`config.mk`:
```
export PLATFORM = ihp-sg13g2
export DESIGN_NAME = network_tx_retry_buffer
export DESIGN_NICKNAME = d
export VERILOG_FILES = /design/src/rtl/network_tx_retry_buffer.sv
export SDC_FILE = /design/constraint.sdc
export NUM_CORES = 1
export LEC_CHECK = 0
export BUFFER_PORTS_ARGS = -buffer_cell sg13g2_buf_2
export CORE_UTILIZATION = 50
export CTS_CLUSTER_SIZE = 8
export DETAILED_ROUTE_END_ITERATION = 10
export PLACE_DENSITY_LB_ADDON = 0.2
export SLEW_MARGIN = 25
export SYNTH_ARGS = -nofsm -noshare
export SYNTH_HDL_FRONTEND = slang
export SYNTH_SLANG_ARGS = --single-unit
```
`constraint.sdc`:
```
create_clock -name clk -period 1.85 [get_ports clk]
set_clock_uncertainty 0.15 [all_clocks]
set_input_delay 0.37 -clock clk [delete_from_list [all_inputs] [get_ports clk]]
set_output_delay 0.37 -clock clk [all_outputs]
set_load 0.02 [all_outputs]
```
`src/rtl/network_tx_retry_buffer.sv`:
```
// Transmit retry buffer: queues tagged frames from the ASP and sends
// them to the link one at a time, retrying on ACK timeout, then dropping.
module network_tx_retry_buffer #(
  parameter int data_size   = 32,
  parameter int tag_size    = 8,
  parameter int depth       = 4,
  parameter int timeout     = 16,
  parameter int max_retries = 3
) (
  input  logic                                 clk,
  input  logic                                 reset,
  input  logic                                 frame_valid_in,
  input  logic [data_size+tag_size-1:0]        frame_in,
  input  logic                                 link_ACK_in,
  output logic                                 tx_valid_out,
  output logic [data_size+tag_size-1:0]        tx_frame_out,
  output logic                                 full_out,
  output logic                                 overflow_out,
  output logic                                 drop_out,
  output logic [$clog2(max_retries+1)-1:0]     retry_count_out,
  output logic [$clog2(depth):0]               occupancy_out
);

  localparam int FW = data_size + tag_size;
  localparam int PW = $clog2(depth);
  localparam int OW = PW + 1;
  localparam int RW = $clog2(max_retries + 1);
  localparam int TW = $clog2(timeout);

  typedef enum logic [1:0] {
    IDLE,
    SEND,
    WAIT_ACK,
    DROP
  } state_t;

  state_t        state;
  state_t        state_next;
  logic [FW-1:0] mem [depth];
  logic [PW-1:0] wr_ptr;
  logic [PW-1:0] rd_ptr;
  logic [PW-1:0] rd_next;
  logic [OW-1:0] occ;
  logic [OW-1:0] occ_next;
  logic [TW-1:0] timer;
  logic [RW-1:0] retries;
  logic [FW-1:0] head_next;

  logic full;
  logic push;
  logic pop;
  logic ack;
  logic timer_done;
  logic retry_max;

  logic          tx_valid_d;
  logic          drop_d;
  logic          overflow_d;
  logic          full_d;
  logic [FW-1:0] frame_d;

  // Full is judged on the current count, so a pop in the same cycle
  // cannot make room for a push.
  assign full       = (occ == OW'(depth));
  assign push       = frame_valid_in && !full;
  assign ack        = (state == WAIT_ACK) && link_ACK_in;
  assign pop        = ack || (state == DROP);
  assign timer_done = (timer == TW'(timeout - 1));
  assign retry_max  = (retries == RW'(max_retries));

  // Next occupancy, read pointer and the frame that will be at the head.
  always_comb begin
    occ_next = occ;
    unique case ({push, pop})
      2'b10:   occ_next = occ + OW'(1);
      2'b01:   occ_next = occ - OW'(1);
      default: occ_next = occ;
    endcase
    rd_next = pop ? rd_ptr + PW'(1) : rd_ptr;
    if (push && (wr_ptr == rd_next)) begin
      head_next = frame_in;
    end else begin
      head_next = mem[rd_next];
    end
  end

  // Frame storage; contents need no reset since occupancy gates them.
  always_ff @(posedge clk) begin
    if (push) begin
      mem[wr_ptr] <= frame_in;
    end
  end

  // FIFO pointers and entry count.
  always_ff @(posedge clk or negedge reset) begin
    if (!reset) begin
      wr_ptr <= '0;
      rd_ptr <= '0;
      occ    <= '0;
    end else begin
      if (push) begin
        wr_ptr <= wr_ptr + PW'(1);
      end
      rd_ptr <= rd_next;
      occ    <= occ_next;
    end
  end

  // FSM state register.
  always_ff @(posedge clk or negedge reset) begin
    if (!reset) begin
      state <= IDLE;
    end else begin
      state <= state_next;
    end
  end

  // FSM next-state logic; an ACK beats a coincident timeout.
  always_comb begin
    state_next = state;
    unique case (state)
      IDLE: begin
        if (occ != '0) begin
          state_next = SEND;
        end
      end
      SEND: state_next = WAIT_ACK;
      WAIT_ACK: begin
        if (link_ACK_in) begin
          state_next = IDLE;
        end else if (timer_done) begin
          state_next = retry_max ? DROP : SEND;
        end
      end
      DROP: state_next = IDLE;
      default: state_next = IDLE;
    endcase
  end

  // ACK wait timer and per-frame retransmission counter.
  always_ff @(posedge clk or negedge reset) begin
    if (!reset) begin
      timer   <= '0;
      retries <= '0;
    end else begin
      if (state == SEND) begin
        timer <= '0;
      end else if ((state == WAIT_ACK) && !link_ACK_in && !timer_done) begin
        timer <= timer + TW'(1);
      end
      if (pop) begin
        retries <= '0;
      end else if ((state == WAIT_ACK) && !link_ACK_in && timer_done
                   && !retry_max) begin
        retries <= retries + RW'(1);
      end
    end
  end

  // Output decode from state and FIFO flags, fed to the output registers.
  always_comb begin
    tx_valid_d = (state == SEND);
    drop_d     = (state == DROP);
    overflow_d = frame_valid_in && full;
    full_d     = (occ_next == OW'(depth));
    frame_d    = (occ_next != '0) ? head_next : '0;
  end

  // Output registers.
  always_ff @(posedge clk or negedge reset) begin
    if (!reset) begin
      tx_valid_out <= 1'b0;
      drop_out     <= 1'b0;
      overflow_out <= 1'b0;
      full_out     <= 1'b0;
      tx_frame_out <= '0;
    end else begin
      tx_valid_out <= tx_valid_d;
      drop_out     <= drop_d;
      overflow_out <= overflow_d;
      full_out     <= full_d;
      tx_frame_out <= frame_d;
    end
  end

  assign retry_count_out = retries;
  assign occupancy_out   = occ;

endmodule
```
==> results of run 1 <==
Yosys cell counts (3+ instances only):
library cell	count
nand2_1	44
a21oi_1	8
nand2b_1	3
and3_1	43
nor2_1	9
mux2_1	160
inv_1	49
nor2b_1	6
nand3_1	3
buf_4	3
and2_1	164
a221oi_1	85
xnor2_1	8
dfrbpq_1	219
buf_8	7
nand4_1	4
buf_1	46
a22oi_1	121
buf_2	64
o21ai_1	45
nor3_1	45
area by class of cell:
cell class	instances	area, sq um	area share
sequential	219	10700	0.417
timing repair buffer	299	2950	0.115
inverter	49	267	0.0104
multi-input combinational	760	9180	0.357
tie	160	1160	0.0451
clock buffer	34	1430	0.0557
power breakdown:
part           total (mW)  switching, mW  internal, mW
clock                3.83           1.37          2.46
combinational        8.79           4.18          4.61
sequential           10.7          0.980          9.76
path summary, 6_finish.rpt:
path | start | endpoint | slack [ns] | depth (start not counted)
worst max register to register | state[0] | tx_frame_out[33] | 0.11 | 8
max in group asynchronous | reset | tx_frame_out[8] | 0.92 | 3
worst min register to register | mem[2][17] | mem[2][17] | 0.16 | 2
worst max-delay path | state[0] | tx_frame_out[33] | 0.11 | 8
worst min-delay path | frame_in[17] | mem[2][17] | 0.10 | 3
min in group asynchronous | reset | tx_frame_out[19] | 0.13 | 1
metrics by stage:
stage / std cells / hold WS (ns) / instance area, sq um / power [mW] / TNS [ns]
after floorplan: 1308 / 0.138 / 22500 / 16.6 / 0
after global placement: 1487 / 0.153 / 24300 / 19.3 / -0.00145
after detailed placement: 1487 / 0.156 / 24300 / 19.5 / -0.467
after CTS: 1521 / 0.0810 / 25700 / 23.4 / 0
after global routing: 1521 / 0.0759 / 25700 / 24.6 / 0
final: 1521 / 0.105 / 25700 / 23.4 / 0
flip-flops by register name, summed over array words and instances, names as in the netlist, 2 cells and up:
signal and flops:
retry_count_out 2, rd_ptr 2, state 2, mem 160, tx_frame_out 40, occupancy_out 3
timer 4, wr_ptr 2
routing by layer:
metal,GRT usage,up-vias,wire length [um]
Metal5,0,-,1
Metal1,-,4950,-
Metal4,0.00113,2,1650
Metal2,0.240,4407,22100
Metal3,0.160,284,19900
cells by family (layout without fill, tap and decap cells):
group | Yosys count | in the layout | share of synthesized area
buffers and inverters | 169 | 382 | 0.0652
other | 1 | 160 | 0.000341
AO/OA/AOI/OAI | 261 | 261 | 0.143
AND/OR/NAND/NOR | 331 | 331 | 0.145
flip-flops | 219 | 219 | 0.504
multiplexers | 160 | 160 | 0.136
XOR/XNOR | 8 | 8 | 0.00545
worst min-delay path, cell delays in order:
cell and delay, ns:
buf_2 0.08, nand2_1 0.04, o21ai_1 0.04
==> metrics.csv, run 1 <==
metric,value,unit
status,"complete, no violations",
rsz0062_at_grt,no,
path_buf_inv,3,
grt_pass1_wl,68100,um
grt_pass1_vias,9897,
dieArea,58300,sq um
arrival,1.77,ns
hp-class,in2reg,
yosys_most_used_dff,dfrbpq_1,
diodes,0,
drc,0,
layout_commonest_cell,dfrbpq_1,
ys_ff_latch,219,
syn_inst,1149,
die_w,241,um
hold_buffers,0,
routedWlPerCell,28.7,um
cap_violations,0,
path_delay_family,buffers and inverters,
synth_top_area_frac,0.504,
fp.coreArea,42000,sq um
hpwl,32800,um
period_share,0.939,
final_nets,1566,
n_fill_cell,2199,
setup_violations,0,
cp_cell_sequence,o21ai_1 > buf_4 > buf_2 > buf_1 > a22oi_1 > a221oi_1 > and3_1 > mux2_1,
endpoint_kind,flop,
cts_setup_buffers,0,
crit_required,1.88,ns
synth_warnings,1,
first_pass_iters,5,
drv_fanout,0,
clockBufferDepth,3,
h-tree-depth,2,
setup_ws,0.113,ns
pin_count,93,
wl,43700,um
maxSlewHeadroom,0.849,
power_per_cell_area,908,nW/um^2
die-height,241,um
ir_drop,9.61,mV
dpl_worst_slack,-0.0730,ns
rows,54,
cts_resized,0,
clockRootBuffer,buf_8,
synthesis.area,21300,sq um
drive_above_1_share,0.138,
vias,9643,
p_leak,1180,nW
routabilityCongestion,0.473,
clkTransAtPathRegs,0.03,ns
cts_sinks,219,
synth.yosys.seq_area_share,0.504,
avgSynthCellArea,18.5,sq um
crit_type,reg2reg,
cts_made_buffers,33,
grt_max_degree,9,
max_stage_delay,0.24,ns
start_util,0.507,
period_minus_slack,1.74,ns
path_max_fanout,8,
insertion_delay,0.31,ns
synth.distinct_cells,30,
fmax,576,MHz
worst_pin_slew,0.378,ns
cp-start-kind,flop,
layout_common_cells,"dfrbpq_1, and2_1, mux2_1, tiehi, buf_2",
drtIter0Drc,675,
io_buffers,92,
yosysTopAreaCell,dfrbpq_1,
final_util,0.612,
overflow,0,
syn2layout_area_growth,20.7,%
cpMaxStageDelayCell,dfrbpq_1,
synthTopCellsByArea,"dfrbpq_1, mux2_1, and2_1, a22oi_1, a221oi_1",
antenna_found_initial,0,
gr-usage-all-layers,0.0984,
tap_cells,0,
ant_nets,0,
avgViaCountPerCell,6.34,
hold_violations,0,
cts_tree,built,
drv_slew,0,
(Power assumes the default switching activity.)
==> run 2, diff against run 1 <==
--- a/config.mk
+++ b/config.mk
@@ -10,6 +10,7 @@
 export CTS_CLUSTER_SIZE = 8
 export DETAILED_ROUTE_END_ITERATION = 10
 export PLACE_DENSITY_LB_ADDON = 0.2
+export SKIP_LAST_GASP = 1
 export SLEW_MARGIN = 25
 export SYNTH_ARGS = -nofsm -noshare
 export SYNTH_HDL_FRONTEND = slang
==> constraint.sdc (replaced) <==
create_clock -name clk -period 1.8 [get_ports clk]
set_clock_uncertainty 0.15 [all_clocks]
set_input_delay 0.36 -clock clk [delete_from_list [all_inputs] [get_ports clk]]
set_output_delay 0.36 -clock clk [all_outputs]
set_load 0.02 [all_outputs]
==> metrics.csv, run 2 (synthesis results as in run 1) <==
metric,value,unit
regMostFlops,mem,
hpwl,33100,um
cap_violations,0,
tap_cells,0,
hold_buffers,0,
placedInstanceArea,24300,sq um
maxSlewHeadroom,0.878,
fin_area,25800,sq um
cp_cell_sequence,buf_2 > buf_2 > or2_1 > buf_1 > buf_4 > buf_8 > buf_1 > a22oi_1 > a221oi_1 > and3_1 > mux2_1,
setup_violations,0,
whs,0.0997,ns
drv_fanout,0,
grt.busiest_layer,Metal2,
fmax,606,MHz
status,"complete, no violations",
use_metal3,0.158,
final_util,0.613,
clockRootBuffer,buf_8,
h-tree-depth,2,
grt_pass1_wl,68000,um
cts_made_buffers,33,
die-height,241,um
dr_wl_metal3,19500,um
avgViaCountPerCell,6.34,
dpl_worst_slack,-0.134,ns
first_pass_iters,4,
path_delay_family,buffers and inverters,
crit_type,in2reg,
drive_above_1_share,0.142,
largest_reg_flops,160,
clkTransAtPathRegs,0.03,ns
dp_cells,1488,
io_buffers,92,
grt_max_degree,9,
rsz0062_at_grt,no,
layout.cells.non_filler,1522,
cpMaxStageDelayCell,a221oi_1,
tns,0,ns
drv_slew,0,
diodes,0,
dr_wl_metal4,1200,um
p_total,23.9,mW
drtIter0Drc,603,
path_max_fanout,8,
crit_required,1.83,ns
layout_common_cells,"dfrbpq_1, and2_1, mux2_1, tiehi, buf_2",
n_fill_cell,2129,
die_w,241,um
drc,0,
fp.coreArea,42000,sq um
wirelength_metal2,22500,um
endpoint_kind,flop,
wl,43200,um
hold_violations,0,
pin_count,93,
period_minus_slack,1.65,ns
ir_drop,24.5,mV
layout_commonest_cell,dfrbpq_1,
path_buf_inv,6,
vias,9649,
cp-start-kind,input pin,
dieArea,58300,sq um
period_share,0.917,
setup_ws,0.149,ns
clockBufferDepth,3,
grt_use_metal2,0.239,
final_nets,1567,
routabilityCongestion,0.473,
insertion_delay,0.30,ns
routedWlPerCell,28.4,um
cts_sinks,219,
reg_top3,"mem x160, tx_frame_out x40, timer x4",
rows,54,
antenna_found_initial,0,
power_per_cell_area,929,nW/um^2
gr-usage-all-layers,0.0975,
cts_tree,built,
hp-class,in2reg,
overflow,0,
arrival,1.68,ns
syn2layout_area_growth,21.0,%
max_stage_delay,0.19,ns
start_util,0.507,
grt_pass1_vias,9852,
worst_pin_slew,0.305,ns
p_leak,1190,nW
ant_nets,0,
cts_setup_buffers,0,
gr-usage-metal4,0.000976,
cts_resized,0,
## run 2: changes by cell type in the layout (fill, tap and decap cells not counted)
cell	change
buf_16	-1
buf_1	-5
buf_8	+4
buf_4	+2
buf_2	+1
## run 2: final timing paths
path,start,endpoint,slack (ns),cells after the start
setup / recovery,link_ACK_in,tx_frame_out[38],0.15,11
hold / removal,frame_in[3],mem[2][3],0.1,3
max in group asynchronous,reset,tx_frame_out[9],0.84,3
min in group asynchronous,reset,tx_frame_out[34],0.17,1
setup reg to reg,state[0],tx_frame_out[38],0.15,9
hold reg to reg,mem[2][29],mem[2][29],0.16,2
## run 2: report_power, final
part	internal [mW]	total, mW	switching [mW]
logic	4.71	8.99	4.27
clock network	2.53	3.91	1.38
registers	10.0	11.0	1.02
total	17.3	23.9	6.67
## run 2: worst register-to-register path, stage delays in order (launching register included)
cell and delay, ns:
dfrbpq_1 0.20, or2_1 0.14, buf_1 0.13, buf_4 0.15
buf_8 0.09, buf_1 0.15, a22oi_1 0.09, a221oi_1 0.19
and3_1 0.16, mux2_1 0.09
## run 2: final cells by class
class	count	area [sq um]	area share
clock buffers	34	1430	0.0556
inverters	49	267	0.0103
multi-input cells	760	9180	0.356
flip-flops and latches	219	10700	0.416
tie cells	160	1160	0.0451
repair buffers	300	3000	0.117
## run 2: layer usage
metal   vias to the layer above  part of all wire
Metal3                      229              0.45
Metal4                        0             0.028
Metal1                     4949                 -
Metal5                        -                 0
Metal2                     4471              0.52
==> run 3, diff against run 2 <==
--- a/config.mk
+++ b/config.mk
@@ -6,6 +6,7 @@
 export NUM_CORES = 1
 export LEC_CHECK = 0
 export BUFFER_PORTS_ARGS = -buffer_cell sg13g2_buf_2
+export CORE_ASPECT_RATIO = 2
 export CORE_UTILIZATION = 50
 export CTS_CLUSTER_SIZE = 8
 export DETAILED_ROUTE_END_ITERATION = 10
==> metrics.csv, run 3 (synthesis results as in run 1) <==
metric,value,unit
status,"complete, no violations",
routabilityCongestion,0.490,
drive_above_1_share,0.133,
arrival,1.65,ns
fin_area,26100,sq um
fmax,599,MHz
cts_tree,built,
dp_cells,1498,
maxSlewHeadroom,0.815,
diodes,0,
rows,76,
r2r_setup_slack,0.13,ns
hp-start,frame_in[28],
n_fill_cell,2098,
first_pass_iters,5,
vias,9915,
setup_violations,0,
rsz0062_at_grt,no,
layout.cells.non_filler,1534,
antenna_found_initial,0,
p_leak,1170,nW
wl,45000,um
reg_top3,"mem x160, tx_frame_out x40, timer x4",
gr-usage-all-layers,0.101,
endpoint_kind,flop,
drv_fanout,0,
cap_violations,0,
pin_count,93,
cts_sinks,219,
period_share,0.927,
dpl_worst_slack,-0.0147,ns
drv_slew,0,
hpwl,34700,um
layout_common_cells,"dfrbpq_1, and2_1, mux2_1, tiehi, buf_1",
insertion_delay,0.25,ns
overflow,0,
final_nets,1579,
crit_required,1.78,ns
r2r_start,state[0],
start_util,0.510,
ir_drop,19.6,mV
path_max_fanout,8,
clkTransAtPathRegs,0.03,ns
io_buffers,92,
ant_nets,0,
reg2reg_to,tx_frame_out[9],
hold_depth,3,
fp.coreArea,41800,sq um
worst_pin_slew,0.464,ns
clockRootBuffer,buf_16,
final_util,0.624,
grt_pass1_wl,69300,um
placedInstanceArea,24500,sq um
tap_cells,0,
crit_type,reg2reg,
clockBufferDepth,3,
avgViaCountPerCell,6.46,
layout_commonest_cell,dfrbpq_1,
routedWlPerCell,29.4,um
r2r_cells,8,
hold_violations,0,
regMostFlops,mem,
power_per_cell_area,938,nW/um^2
syn2layout_area_growth,22.4,%
largest_reg_flops,160,
whs,0.152,ns
setup_ws,0.131,ns
die_w,181,um
grt_max_degree,9,
h-tree-depth,2,
drtIter0Drc,686,
drc,0,
cts_made_buffers,33,
die-height,327,um
grt_pass1_vias,9763,
period_minus_slack,1.67,ns
dieArea,59200,sq um
hp-class,in2reg,
cp-start-kind,flop,
min_to,mem[2][28],
[run 3: cell types whose count changed in the layout (fill, tap and decap cells not counted)]
cell / before / now
buf_2: 132 / 119
buf_1: 124 / 148
buf_4: 17 / 7
buf_8: 31 / 36
buf_16: 30 / 36
[run 3: worst max-delay path: stages (launching register included)]
cell      delay (ns)
dfrbpq_1        0.25
or2_1           0.14
buf_4           0.16
buf_8           0.11
buf_1           0.17
a22oi_1         0.10
a221oi_1        0.19
and3_1          0.18
mux2_1          0.10
[run 3: worst max path at each step]
stage / startpoint / end / slack (ns) / depth (start not counted)
after floorplan: link_ACK_in / tx_frame_out[0] / 0.28 / 7
after global routing: state[1] / tx_frame_out[16] / 0.02 / 8
after CTS: state[1] / tx_frame_out[7] / 0.09 / 8
after detailed placement: link_ACK_in / tx_frame_out[35] / -0.01 / 9
final: state[0] / tx_frame_out[9] / 0.13 / 8
after global placement: link_ACK_in / tx_frame_out[11] / -0.01 / 10
[run 3: area by class of cell]
class | instances | area [sq um] | area share
tie | 160 | 1160 | 0.0445
clock buffer | 34 | 1540 | 0.0592
timing repair buffer | 312 | 3200 | 0.123
sequential | 219 | 10700 | 0.411
inverter | 49 | 267 | 0.0102
multi-input combinational | 760 | 9180 | 0.352
[run 3: routing by layer]
layer / vias up / routed length [um] / global-route usage
Metal3: 391 / 17200 / 0.133
Metal5: - / 0 / 0
Metal1: 4991 / - / -
Metal4: 0 / 2640 / 0.00189
Metal2: 4533 / 25200 / 0.286
[run 3: through the flow]
step                power [mW]  setup TNS (ns)
finish                    24.5               0
global route              25.7               0
CTS                       24.5               0
detailed placement        20.3         -0.0861
global placement          20.1         -0.0110
floorplan                 17.1               0
[run 3: power breakdown]
group / switching, mW / internal (mW) / total [mW]
registers: 1.05 / 10.0 / 11.1
logic: 4.36 / 4.85 / 9.21
clock network: 1.42 / 2.75 / 4.17
[run 3: what timing repair did]
action | in CTS | in global routing
setup endpoints to repair | 0 | 5
gates resized for setup | 0 | 2
setup buffers | 0 | 2
hold buffers | 0 | 0
